--- config.mk ---
export PLATFORM = asap7
export DESIGN_NAME = ieee_settle_monitor
export DESIGN_NICKNAME = d
export VERILOG_FILES = /design/src/rtl/ieee_settle_pkg.sv /design/src/rtl/settle_channel.sv /design/src/rtl/ieee_settle_monitor.sv
export SDC_FILE = /design/constraint.sdc
export NUM_CORES = 1
export LEC_CHECK = 0
export ABC_CLOCK_PERIOD_IN_PS = 1207
export BUFFER_PORTS_ARGS = -buffer_cell BUFx2_ASAP7_75t_R
export CAP_MARGIN = 20
export CORE_MARGIN = 1
export CORE_UTILIZATION = 25
export CORNER = WC
export DETAILED_ROUTE_END_ITERATION = 16
export MAX_ROUTING_LAYER = M5
export SETUP_SLACK_MARGIN = 2.0
export SKIP_LAST_GASP = 1
export SYNTH_ARGS = -nofsm -noshare
export SYNTH_HDL_FRONTEND = slang
export SYNTH_SLANG_ARGS = --single-unit
--- constraint.sdc ---
# times in ps, capacitances in fF
create_clock -name clk -period 1207 [get_ports clk]
set_input_delay 60.35 -clock clk [delete_from_list [all_inputs] [get_ports clk]]
set_output_delay 60.35 -clock clk [all_outputs]
set_load 1 [all_outputs]
--- src/rtl/ieee_settle_pkg.sv ---
// Shared types and FP32 helpers for the settle monitor.
package ieee_settle_pkg;

   typedef enum logic [1:0] {
      IDLE    = 2'd0,
      SKIP    = 2'd1,
      MEASURE = 2'd2,
      REPORT  = 2'd3
   } state_t;

   localparam int FP32_SIGN_BIT = 31;
   localparam int FP32_EXP_MSB  = 30;
   localparam int FP32_EXP_LSB  = 23;
   localparam int FP32_MAN_MSB  = 22;
   localparam int FP32_MAN_LSB  = 0;

   function automatic logic fp32_is_nan(input logic [31:0] w);
      logic res;
      res = (w[FP32_EXP_MSB:FP32_EXP_LSB] == 8'hFF) &&
            (w[FP32_MAN_MSB:FP32_MAN_LSB] != 23'd0);
      return res;
   endfunction

   // Magnitudes of same-signed finite floats are monotonic in their low 31 bits,
   // so the integer distance between them is the ULP distance.
   function automatic logic fp32_ulp_equal(input logic [31:0] a,
                                           input logic [31:0] b,
                                           input logic [7:0]  tol);
      logic [30:0] mag_a;
      logic [30:0] mag_b;
      logic [30:0] diff;
      logic        res;
      mag_a = a[FP32_EXP_MSB:0];
      mag_b = b[FP32_EXP_MSB:0];
      diff  = (mag_a >= mag_b) ? (mag_a - mag_b) : (mag_b - mag_a);
      if (fp32_is_nan(a) || fp32_is_nan(b))
         res = 1'b0;
      else if ((mag_a == 31'd0) && (mag_b == 31'd0))
         res = 1'b1;
      else if (a[FP32_SIGN_BIT] != b[FP32_SIGN_BIT])
         res = 1'b0;
      else
         res = (diff <= {23'd0, tol});
      return res;
   endfunction

endpackage

--- src/rtl/settle_channel.sv ---
// One monitored channel: previous sample, current equal-run and longest run.
module settle_channel
   import ieee_settle_pkg::*;
#(
   parameter int DATA_W = 32,
   parameter int CNT_W  = 10
) (
   input  logic              clk,
   input  logic              reset,
   input  logic              sample,
   input  logic              clear,
   input  logic              load,
   input  logic              mode,
   input  logic [7:0]        tol,
   input  logic [DATA_W-1:0] data,
   output logic [CNT_W-1:0]  max_run
);

   logic [DATA_W-1:0] prev;
   logic              prev_vld;
   logic [CNT_W-1:0]  run;
   logic [CNT_W-1:0]  run_nxt;
   logic              equal;

   // Compare against the previous sample and form the saturating next run.
   always_comb begin
      equal   = mode ? fp32_ulp_equal(data, prev, tol) : (data == prev);
      run_nxt = '0;
      if (equal) begin
         if (run == '1)
            run_nxt = run;
         else
            run_nxt = run + CNT_W'(1);
      end
   end

   // Channel state: clear on start, prime prev at end of skip, track runs while measuring.
   always_ff @(posedge clk) begin
      if (reset || clear) begin
         prev     <= '0;
         prev_vld <= 1'b0;
         run      <= '0;
         max_run  <= '0;
      end else if (load) begin
         prev     <= data;
         prev_vld <= 1'b1;
      end else if (sample && prev_vld) begin
         prev <= data;
         run  <= run_nxt;
         if (run_nxt > max_run)
            max_run <= run_nxt;
      end
   end

endmodule

--- src/rtl/ieee_settle_monitor.sv ---
// Multi-channel FP32 settle detector: skip, measure a window, report verdicts.
//
//   state   | meaning
//   --------+-----------------------------------------------------------
//   IDLE    | waiting for start; sample_en ignored
//   SKIP    | discarding SKIP_SAMPLES strobes; last one primes prev
//   MEASURE | comparing each strobe against prev for WINDOW strobes
//   REPORT  | one cycle; verdicts and max_run latched, done pulsed
module ieee_settle_monitor
   import ieee_settle_pkg::*;
#(
   parameter int NUM_CH       = 4,
   parameter int DATA_W       = 32,
   parameter int SKIP_SAMPLES = 8,
   parameter int WINDOW       = 400,
   parameter int THRESH       = 20,
   parameter int CNT_W        = 10
) (
   input  logic                     clk,
   input  logic                     reset,
   input  logic                     sample_en,
   input  logic [NUM_CH*DATA_W-1:0] data_in,
   input  logic                     start,
   input  logic                     cmp_mode,
   input  logic [7:0]               ulp_tol,
   output logic                     busy,
   output logic                     done,
   output logic [NUM_CH-1:0]        stable,
   output logic [NUM_CH*CNT_W-1:0]  max_run
);

   state_t                  state;
   state_t                  state_nxt;
   logic [7:0]              skip_cnt;
   logic [CNT_W-1:0]        win_cnt;
   logic                    mode_q;
   logic [7:0]              tol_q;
   logic                    start_acc;
   logic                    ch_load;
   logic                    ch_sample;
   logic                    skip_last;
   logic                    win_last;
   logic [NUM_CH*CNT_W-1:0] ch_max;

   assign skip_last = (skip_cnt == 8'(SKIP_SAMPLES - 1));
   assign win_last  = (win_cnt == CNT_W'(WINDOW - 1));

   // State register.
   always_ff @(posedge clk) begin
      if (reset)
         state <= IDLE;
      else
         state <= state_nxt;
   end

   // Next-state and per-cycle channel controls.
   always_comb begin
      state_nxt = state;
      start_acc = 1'b0;
      ch_load   = 1'b0;
      ch_sample = 1'b0;
      case (state)
         IDLE: begin
            if (start) begin
               start_acc = 1'b1;
               state_nxt = SKIP;
            end
         end
         SKIP: begin
            if (sample_en && skip_last) begin
               ch_load   = 1'b1;
               state_nxt = MEASURE;
            end
         end
         MEASURE: begin
            ch_sample = sample_en;
            if (sample_en && win_last)
               state_nxt = REPORT;
         end
         REPORT:  state_nxt = IDLE;
         default: state_nxt = IDLE;
      endcase
   end

   // Skip/window counters and the compare settings captured at start.
   always_ff @(posedge clk) begin
      if (reset) begin
         skip_cnt <= '0;
         win_cnt  <= '0;
         mode_q   <= 1'b0;
         tol_q    <= '0;
      end else if (start_acc) begin
         skip_cnt <= '0;
         win_cnt  <= '0;
         mode_q   <= cmp_mode;
         tol_q    <= ulp_tol;
      end else if (sample_en && (state == SKIP)) begin
         skip_cnt <= skip_cnt + 8'd1;
      end else if (sample_en && (state == MEASURE)) begin
         win_cnt <= win_cnt + CNT_W'(1);
      end
   end

   for (genvar k = 0; k < NUM_CH; k++) begin : g_ch
      settle_channel #(
         .DATA_W (DATA_W),
         .CNT_W  (CNT_W)
      ) u_ch (
         .clk     (clk),
         .reset   (reset),
         .sample  (ch_sample),
         .clear   (start_acc),
         .load    (ch_load),
         .mode    (mode_q),
         .tol     (tol_q),
         .data    (data_in[k*DATA_W +: DATA_W]),
         .max_run (ch_max[k*CNT_W +: CNT_W])
      );
   end

   // Status flags and verdict latch; verdicts move only with done.
   always_ff @(posedge clk) begin
      if (reset) begin
         busy    <= 1'b0;
         done    <= 1'b0;
         stable  <= '0;
         max_run <= '0;
      end else begin
         done <= 1'b0;
         if (start_acc)
            busy <= 1'b1;
         if (state == REPORT) begin
            busy    <= 1'b0;
            done    <= 1'b1;
            max_run <= ch_max;
            for (int k = 0; k < NUM_CH; k++)
               stable[k] <= (ch_max[k*CNT_W +: CNT_W] >= CNT_W'(THRESH));
         end
      end
   end

endmodule
==> run summary, run 1 <==
Status: finished, final reports clean
Max Root-Sink Buffers: 3
Reg2reg end: g_ch[2].u_ch.max_run[2]
FFs w/ async S/R, synth: 0%
Avg WL per Cell: 2.993 um
Ant. Diodes: 0
CP top delay family: compound AO/OA/AOI/OAI gates
Clock Latency Late Sink: 120 ps
Worst path bufs/invs: 3
CP required: 1303 ps
Hold path startpoint: data_in[4]
Final setup fails: 0
IO buf count: 186
Util after Layout: 26.75%
Fraction of layout cells with a size suffix above 1: 45.89%
Starting density of the core: 25.12%
Max-slew headroom: 18.77%
DRC: 0
Htree depth: 1
Site row count: 168
Vias in the first global route: 37770
Critical path class: reg2reg
Number of fill cells: 9174
Synthesized cell area: 518.8 sq um
Nets: 4751
Area growth, synth to finish: 6.464%
RSZ-0062 raised after global routing: no
Total global routing overflow: 0
Die H: 47.55 um
Hold Path Class: in2reg
Hold Fails Final Rpt: 0
Pleak: 7468 nW
Power density cells: 1214 nW/um^2
Synth cell types: 49
Top FF cell, synth: DFFHQNx1
Top cells by area, synth: DFFHQNx1 (16%), OA211x2 (7.0%), NAND2x1 (6.5%), AO21x1 (6.2%), BUFx2 (5.8%)
CP max FO: 14
Die width: 47.55 um
Crit share post-route: 97.62%
Die area: 2261 sq um
Worst slew pin tran: 259.9 ps
Core area: 2065 sq um
Syn Area/Cell: 0.1155 sq um
FF-to-FF path depth: 23
Total CTS buffers: 24
Synth Instances: 4490
Max-slew violation count: 0
Post-synth top area share: 15.96%
Area leader, netlist: DFFHQNx1
Vias: 43140
# Max-Cap Violations: 0
Flops & latches, synth: 284
Syn_nets: 4639
Clock transition at path regs: 21 ps
R2R Setup Slk: 29 ps
Syn. warnings: 1
Layout Cells excl Fill: 5041
VDD IR max: 1137 uV
Startpoint Class: register
Hold Path Depth: 2
Most used cell, CP: OA21x2
Max incr delay on CP: 95 ps
Total power: 0.0006706 W
Clock skew: 11.38 ps
DR pass1 iterations: 5
Crit. End Element: register
Placed cells: 4870
Total track usage: 9.927%
CP Cell Sequence: BUFx2, NOR2x1, FAx1, MAJx2, OA21x2, AO211x2, AO21x1, AOI221x1, OA221x2, OAI21x1, OA211x2, AND5x1, AND5x1, OA211x2, OA21x2, AND3x1, BUFx2, MAJx2, AND3x1, OR4x1, BUFx4f, AND4x1, OA21x2
F_max: 0.8487 GHz
Crit path time final: 1178 ps
Starting DRT DRC Count: 1215
TritonCTS clock tree: built
Vias per inst: 8.558
Clk sinks: 284
DRT Wirelength: 15090 um
Sequential fraction of the synthesis area: 15.96%
R2R Path Start: g_ch[2].u_ch.prev[0]
GPL Wtd Cong: 0.6952
Antenna viol nets, final: 0
CP arrival: 1275 ps
Hpwl dp: 12080 um
# IOs: 187
Largest net degree at the start of global routing: 83
Root buffer cell: BUFx16f
Global-route wire length before repair: 22100 um
Hold endpoint: g_ch[0].u_ch.prev[4]
CP max stage cell: DFFHQNx1
layout by cell type, fill, tap and decap left out, drive strengths merged, types with 141 or more instances in the layout:
cell type,count
BUF,570
NAND2,389
AO21,372
AND2,335
OA211,313
DFFHQN,284
INV,238
OA21,203
OR2,175
XOR2,172
AND3,157
OR3,142
AND4,141
state kept, by name (all words and copies together) (netlist names):
name and cells:
g_ch.u_ch.prev 128, busy 1, g_ch.u_ch.prev_vld 1, state 2, tol_q 8, win_cnt 10
g_ch.u_ch.max_run 40, done 1, max_run 40, g_ch.u_ch.run 40, mode_q 1, skip_cnt 8
stable 4
worst max path at each step:
stage / from / to / depth (start not counted)
floorplan: g_ch[0].u_ch.prev[1] / g_ch[0].u_ch.max_run[8] / 24
global placement: g_ch[2].u_ch.prev[28] / g_ch[2].u_ch.max_run[5] / 20
detailed placement: g_ch[2].u_ch.prev[28] / g_ch[2].u_ch.max_run[5] / 20
CTS: g_ch[2].u_ch.prev[2] / g_ch[2].u_ch.max_run[4] / 20
global route: g_ch[2].u_ch.prev[0] / g_ch[2].u_ch.max_run[2] / 23
finish: g_ch[2].u_ch.prev[0] / g_ch[2].u_ch.max_run[2] / 23
area by class of cell:
type | instances | area, sq um | share of cell area, %
Clock inverter | 15 | 3.353 | 0.6071
Tap cell | 421 | 12.28 | 2.223
Timing Repair Buffer | 541 | 40.52 | 7.336
Multi-Input combinational cell | 3520 | 392.1 | 70.99
Inverter | 231 | 10.10 | 1.829
Clock buffer | 29 | 11.14 | 2.017
Sequential cell | 284 | 82.83 | 15.00
worst reg2reg max path, stage delays in order (launching register included):
cell and delay [ps]:
DFFHQNx1 95, BUFx2 48, NOR2x1 24, FAx1 50, MAJx2 48, OA21x2 44
AO211x2 54, AO21x1 48, AOI221x1 48, OA221x2 66, OAI21x1 22, OA211x2 41
AND5x1 60, AND5x1 65, OA211x2 53, OA21x2 53, AND3x1 52, BUFx2 38
MAJx2 39, AND3x1 38, OR4x1 36, BUFx4f 50, AND4x1 51, OA21x2 31
repair_timing:
action / CTS / global route
setup endpoints to repair: 18 / 34
cloned: 1 / 1
resized for setup: 1 / 10
setup buffers: 2 / 16
hold buffers: 107 / 0
pin swaps: 2 / 4
endpoints found under the hold margin: 106 / 0
through the flow:
step / TNS [ps] / worst slack, ps / area [sq um] / hold WS (ps)
final: 0 / 28.68 / 552.3 / 13.89
after global routing: 0 / 1.623 / 552.3 / 3.837
after CTS: 0 / 2.093 / 550.2 / 0.2283
after detailed placement: -14.61 / -5.355 / 527.5 / 77.56
after global placement: 0 / 9.682 / 527.5 / 77.30
after floorplan: 0 / 55.39 / 518.8 / 74.08
power breakdown:
| group | internal, W | leakage, nW | total, W | switching, W |
|---|---|---|---|---|
| registers | 0.000221 | 714 | 0.000223 | 0.00000133 |
| clock network | 0.000171 | 282 | 0.000278 | 0.000107 |
| logic | 0.0000756 | 6470 | 0.000169 | 0.0000874 |
| total | 0.000468 | 7470 | 0.000671 | 0.000195 |
synthesized netlist by cell type (18+ instances only):
library cell	n
OR3x1	142
AND3x1	154
AND4x1	140
AND5x1	54
OR2x2	175
AOI211x1	40
AOI221x1	25
NAND3x1	37
AND2x2	334
OR4x1	70
INVx1	231
AO32x1	47
AO211x2	28
NAND2x1	387
DFFHQNx1	284
OR5x1	28
AO21x1	369
OA21x2	203
MAJx2	113
XNOR2x2	118
NOR2x1	100
AO22x1	30
AOI22x1	18
OA211x2	313
BUFx3	36
AOI21x1	75
BUFx2	411
XOR2x2	172
OAI21x1	109
OAI22x1	57
AO221x1	78
per-layer routing:
| metal | vias to the layer above | wire length [um] | global-route usage, % |
|---|---|---|---|
| M6 | 0 | 0 | - |
| M7 | - | 0 | - |
| M2 | 24040 | 6296 | 19.09 |
| M1 | 16460 | - | - |
| M3 | 2395 | 7076 | 15.07 |
| M5 | 0 | 438 | 1.490 |
| M4 | 247 | 1279 | 1.390 |
kinds of logic after synthesis:
family                   count (synthesis)  share of synthesized area, %
adder cells (fa/ha/maj)                121                         3.173
XOR/XNOR                               299                         9.269
AO/OA/AOI/OAI                         1456                         33.49
flip-flops                             284                         15.96
buffers and inverters                  688                         8.600
AND/OR/NAND/NOR                       1642                         29.50
Power figures use the tool's default switching activity.
==> inputs of run 2 (changes only) <==
--- a/config.mk
+++ b/config.mk
@@ -6,5 +6,5 @@
 export NUM_CORES = 1
 export LEC_CHECK = 0
-export ABC_CLOCK_PERIOD_IN_PS = 1207
+export ABC_CLOCK_PERIOD_IN_PS = 1310
 export BUFFER_PORTS_ARGS = -buffer_cell BUFx2_ASAP7_75t_R
 export CAP_MARGIN = 20
==> constraint.sdc (replaced) <==
# times in ps, capacitances in fF
create_clock -name clk -period 1310 [get_ports clk]
set_input_delay 196.5 -clock clk [delete_from_list [all_inputs] [get_ports clk]]
set_output_delay 196.5 -clock clk [all_outputs]
set_load 1 [all_outputs]
==> run 2 against run 1 <==
- clock power shrank 14%
- final area down 2.3%
- register-to-register slack improved by 41 ps
- wire length is essentially flat
- via count is 1.4% lower
- setup slack improved by 41 ps
- global-route usage about the same
- critical endpoint is now g_ch[3].u_ch.max_run[2]
==> run summary, run 2 (same netlist as run 1, synthesis figures left out) <==
Status: finished, final reports clean
Hold Path Class: reg2reg
Register area: 82.81 sq um (about the same)
CP max stage cell: DFFHQNx1
Crit path time final: 1240 ps (+61.76 ps)
IO buf count: 186 (unchanged)
DR pass1 iterations: 5 (unchanged)
CP top delay family: compound AO/OA/AOI/OAI gates
Most common cell after layout, fill and taps aside: NAND2x1
Multi-input logic area: 391.4 sq um (-0.18%)
Die area: 2261 sq um (unchanged)
# Max-Cap Violations: 0 (unchanged)
Max reg flops: 128 (unchanged)
Resize count post-CTS: 0 (-1)
Hold-fix buffers, CTS: 0 (-100%)
Place WS: -18.45 ps (-13.10 ps)
Vias per inst: 8.686 (+1.5%)
Commonest non-fill, non-tap cells in the layout: NAND2x1 (387), BUFx2 (379), AO21x1 (367)
Total global routing overflow: 0 (unchanged)
Power density cells: 1111 nW/um^2 (-8.5%)
Worst slew pin tran: 285.5 ps (+25.59 ps)
Vias in the first global route: 37350 (-1.1%)
F_max: 0.8064 GHz (-5.0%)
Antenna viol nets, final: 0 (unchanged)
Nets: 4610 (-3.0%)
Final setup fails: 0 (unchanged)
Hold Fails Final Rpt: 0 (unchanged)
VDD IR max: 787.5 uV (-31%)
Max-slew violation count: 0 (unchanged)
Max Root-Sink Buffers: 3 (unchanged)
Placed cells: 4857 (-0.27%)
Critical Path Stages: 19 (-17%)
CP arrival: 1347 ps (+72 ps)
Max incr delay on CP: 124 ps (+29 ps)
Startpoint Class: register
Max-slew headroom: 10.77% (-8.0 points)
Crit share post-route: 94.66% (-3.0 points)
# IOs: 187 (unchanged)
Layout Cells excl Fill: 4899 (-2.8%)
Root buffer cell: BUFx16f
Setup ws final: 69.92 ps (+41.24 ps)
Number of fill cells: 9142 (-0.35%)
Avg WL per Cell: 3.081 um (+2.9%)
Largest net degree at the start of global routing: 82 (-1.2%)
Core area: 2065 sq um (unchanged)
Global-route wire length before repair: 22060 um (-0.18%)
GPL Wtd Cong: 0.7037 (+1.2%)
Largest reg by FF count: g_ch.u_ch.prev
Clock skew: 11.20 ps (-0.1815 ps)
Fraction of layout cells with a size suffix above 1: 44.08% (-1.8 points)
Site row count: 168 (unchanged)
Area growth, synth to finish: 4.050%
DRT Wirelength: 15100 um (about the same)
Worst path bufs/invs: 1 (-2)
Clock Latency Late Sink: 119 ps (about the same)
DRC: 0 (unchanged)
FF-to-FF path depth: 19 (-17%)
Clk sinks: 284 (unchanged)
Post-CTS Repair Setup Buffers: 0 (-2)
Hold Path Depth: 1 (-1)
CP Cell Sequence: XOR2x2, AND2x2, AND3x2, AND2x2, AOI221x1, BUFx6f, OA211x2, OA21x2, OR4x1, AO211x2, AO211x2, AO33x2, OA211x2, XOR2x2, OA211x2, AO21x1, OA221x2, AND2x2, OA21x2
Clock transition at path regs: 21 ps (about the same)
Htree depth: 1 (unchanged)
Hpwl dp: 12150 um (+0.56%)
Pleak: 7257 nW (-2.8%)
Starting DRT DRC Count: 1153 (-5.1%)
Starting density of the core: 25.12% (unchanged)
Die H: 47.55 um (unchanged)
Total track usage: 9.940% (+0.013 points)
CP required: 1417 ps (+113 ps)
TritonCTS clock tree: built
Die width: 47.55 um (unchanged)
RSZ-0062 raised after global routing: no
Vias: 42550 (-1.4%)
Total CTS buffers: 23 (-4.2%)
Crit. End Element: register
Ant. Diodes: 0 (unchanged)
CP max FO: 20 (+6)
Critical path class: reg2reg
run 2: cell types whose count changed in the layout (fill, tap and decap cells not counted), moves of 2 or more:
cell and change:
BUFx2 -138, BUFx24 -2, BUFx5 -2, BUFx6f +5, CKINVDCx6p67 -3, CKINVDCx8 -2
OA221x2 -2
run 2: final cells by class:
class                      count  area share [%]
multi-input combinational   3518           72.51
sequential                   284           15.34
timing repair buffer         403           5.675
tap                          421           2.274
clock buffer                  30           1.966
inverter                     231           1.872
clock inverter                12          0.3646
run 2: final timing paths:
kind | from | endpoint | slack, ps
worst min register to register | stable[2] | stable[2] | 77
worst max-delay path | g_ch[3].u_ch.prev[28] | g_ch[3].u_ch.max_run[2] | 70
worst max register to register | g_ch[3].u_ch.prev[28] | g_ch[3].u_ch.max_run[2] | 70
worst min-delay path | stable[2] | stable[2] | 77
run 2: worst reg2reg max path: stages (launching register included):
cell and delay, ps:
DFFHQNx1 124, XOR2x2 84, AND2x2 39, AND3x2 53, AND2x2 37, AOI221x1 73
BUFx6f 71, OA211x2 79, OA21x2 43, OR4x1 60, AO211x2 43, AO211x2 37
AO33x2 79, OA211x2 71, XOR2x2 43, OA211x2 64, AO21x1 38, OA221x2 100
AND2x2 55, OA21x2 36
run 2: layer usage:
| layer | vias up | global-route usage [%] | wire [um] |
|---|---|---|---|
| M7 | - | - | 0 |
| M6 | 0 | - | 0 |
| M5 | 0 | 1.485 | 468 |
| M4 | 277 | 1.976 | 1392 |
| M3 | 2439 | 15.11 | 7085 |
| M2 | 23660 | 18.56 | 6150 |
| M1 | 16170 | - | - |
run 2: stage by stage:
stage                     TNS (ps)  area, sq um  total power (W)  hold slack (ps)  utilization [%]
final                            0        539.8        0.0005997            76.53            26.14
after global routing             0        539.8        0.0006201            79.61            26.14
after CTS                        0        539.8        0.0006061            77.31            26.14
after detailed placement    -259.4        527.2        0.0003658            76.97            25.53
after global placement      -145.2        527.2        0.0003651            76.61            25.53
after floorplan                  0        518.8        0.0003351            74.08                -
run 2: power by group:
| group | total (W) | switching [W] | internal, W |
|---|---|---|---|
| sequential | 0.000206 | 0.00000143 | 0.000203 |
| clock | 0.000240 | 0.0000925 | 0.000147 |
| combinational | 0.000154 | 0.0000792 | 0.0000687 |
==> inputs of run 3 (changes only) <==
CORE_UTILIZATION = 29   (was 25)
==> run 3 against run 2 <==
- clock power shrank 19%
- setup slack lost 6.9 ps
- first-iteration DRC count shrank 6.1%
- critical path depth is the same
- total power shrank 7.7%
- critical endpoint is now g_ch[3].u_ch.max_run[3]
- final area shrank 1.1%
- via count shrank 0.90%
==> run summary, run 3 (same netlist as run 1, synthesis figures left out) <==
Die H: 44.30 um (-6.9%)
GPL Wtd Cong: 0.6913 (-1.8%)
Vias in the first global route: 36970 (-1.0%)
Htree depth: 1 (unchanged)
Starting density of the core: 29.17% (+4.0 points)
Hold Path Class: reg2reg
F_max: 0.8019 GHz (-0.55%)
Number of fill cells: 8248 (-9.8%)
Clock skew: 15.54 ps (+4.340 ps)
Total global routing overflow: 0 (unchanged)
VDD IR max: 917.8 uV (+17%)
CP max FO: 20 (unchanged)
Largest net degree at the start of global routing: 90 (+9.8%)
Clk sinks: 284 (unchanged)
Most common cell after layout, fill and taps aside: NAND2x1
CP arrival: 1374 ps (+27 ps)
Place WS: -19.95 ps (-1.495 ps)
Die area: 1962 sq um (-13%)
Power density cells: 1036 nW/um^2 (-6.7%)
Vias: 42170 (-0.90%)
Starting DRT DRC Count: 1083 (-6.1%)
Die width: 44.30 um (-6.9%)
Max-slew violation count: 0 (unchanged)
M3 Wirelength: 7043 um (-0.59%)
Area growth, synth to finish: 2.928%
Clock transition at path regs: 23 ps (+2 ps)
Crit. End Element: register
CP Cell Sequence: XNOR2x1, OR4x1, OR5x1, AO21x1, AO21x2, BUFx6f, OA211x2, OA21x2, OR4x1, AO211x2, AO211x2, AO33x2, OA211x2, XOR2x2, OA211x2, AO21x1, OA221x2, AND2x2, OA21x2
Final setup fails: 0 (unchanged)
Commonest non-fill, non-tap cells in the layout: NAND2x1 (387), AO21x1 (367), BUFx2 (362)
Total track usage: 11.09% (+1.2 points)
FF-to-FF path depth: 19 (unchanged)
Critical path class: reg2reg
Final TNS setup: 0 ps (unchanged)
Hold Path Depth: 1 (unchanged)
Max incr delay on CP: 130 ps (+6 ps)
Global-route wire length before repair: 21500 um (-2.6%)
# Max-Cap Violations: 0 (unchanged)
Routed wl M4: 1231 um (-12%)
TritonCTS clock tree: built
Layout Cells excl Fill: 4844 (-1.1%)
Status: finished, final reports clean
Crit share post-route: 95.19% (+0.53 points)
Hpwl dp: 11700 um (-3.7%)
Core area: 1779 sq um (-14%)
Antenna viol nets, final: 0 (unchanged)
Vias per inst: 8.705 (+0.22%)
CP required: 1437 ps (+20 ps)
Avg WL per Cell: 3.021 um (-2.0%)
M2 Wirelength: 6072 um (-1.3%)
Pleak: 7155 nW (-1.4%)
Hold Fails Final Rpt: 0 (unchanged)
Max reg flops: 128 (unchanged)
Most used cell, CP: OA211x2
Site row count: 156 (-7.1%)
CP max stage cell: DFFHQNx1
Setup ws final: 63.01 ps (-6.903 ps)
Post-CTS Repair Setup Buffers: 0 (unchanged)
Hold-fix buffers, CTS: 0 (unchanged)
Resize count post-CTS: 0 (unchanged)
Fraction of layout cells with a size suffix above 1: 43.77% (-0.31 points)
Worst slew pin tran: 260.0 ps (-25.56 ps)
Nets: 4588 (-0.48%)
DR pass1 iterations: 5 (unchanged)
IO buf count: 186 (unchanged)
Ant. Diodes: 0 (unchanged)
Max Root-Sink Buffers: 3 (unchanged)
Max-slew headroom: 18.76% (+8.0 points)
DRT Wirelength: 14630 um (-3.1%)
Startpoint Class: register
Largest reg by FF count: g_ch.u_ch.prev
Total CTS buffers: 23 (unchanged)
# IOs: 187 (unchanged)
Clock Latency Late Sink: 143 ps (+24 ps)
DRC: 0 (unchanged)
Placed cells: 4805 (-1.1%)
Root buffer cell: BUFx8
Crit path time final: 1247 ps (+6.903 ps)
RSZ-0062 raised after global routing: no
Total power: 0.0005533 W (-7.7%)
-- run 3: final timing paths --
| check | from | endpoint | slack [ps] |
|---|---|---|---|
| worst min register to register | stable[3] | stable[3] | 77 |
| worst max register to register | g_ch[3].u_ch.prev[17] | g_ch[3].u_ch.max_run[3] | 63 |
| worst min-delay path | stable[3] | stable[3] | 77 |
| worst max-delay path | g_ch[3].u_ch.prev[17] | g_ch[3].u_ch.max_run[3] | 63 |
-- run 3: layer usage --
layer	GRT usage (%)	up-vias	part of all wire (%)
M4	1.642	212	8.4
M6	-	0	0
M7	-	-	0
M5	1.089	0	2.0
M2	21.21	23560	41
M3	17.34	2265	48
M1	-	16130	-
-- run 3: worst max-delay path: cells and delay by family, from the launching register on --
kind | cells | cell delay (ps)
DFF | 1 | 130
buffers and inverters | 1 | 43
AOI/OAI and AO/OA | 12 | 680
and+or+nand+nor | 4 | 260
xor gates and xnor gates | 2 | 104
-- run 3: stage by stage --
stage               utilization (%)  hold WS (ps)  instance area [sq um]
floorplan                         -         74.08                  518.8
global placement              29.50         76.56                  524.6
detailed placement            29.50         77.74                  524.6
CTS                           30.02         78.46                  534.0
global route                  30.02         79.72                  534.0
finish                        30.02         77.12                  534.0
-- run 3: final cells by class --
class	instances	area (sq um)	share of cell area (%)
Clock buffer	32	8.354	1.565
Clock inverter	7	0.9769	0.1829
Inverter	231	10.10	1.892
Multi-Input combinational cell	3518	391.4	73.30
Sequential cell	284	82.81	15.51
Tap cell	391	11.40	2.135
Timing Repair Buffer	381	28.94	5.420
-- run 3: power by group --
| group | total, W | switching [W] | internal [W] |
|---|---|---|---|
| clock network | 0.000194 | 0.0000866 | 0.000107 |
| logic | 0.000153 | 0.0000786 | 0.0000684 |
| registers | 0.000206 | 0.00000183 | 0.000203 |
| total | 0.000553 | 0.000167 | 0.000379 |
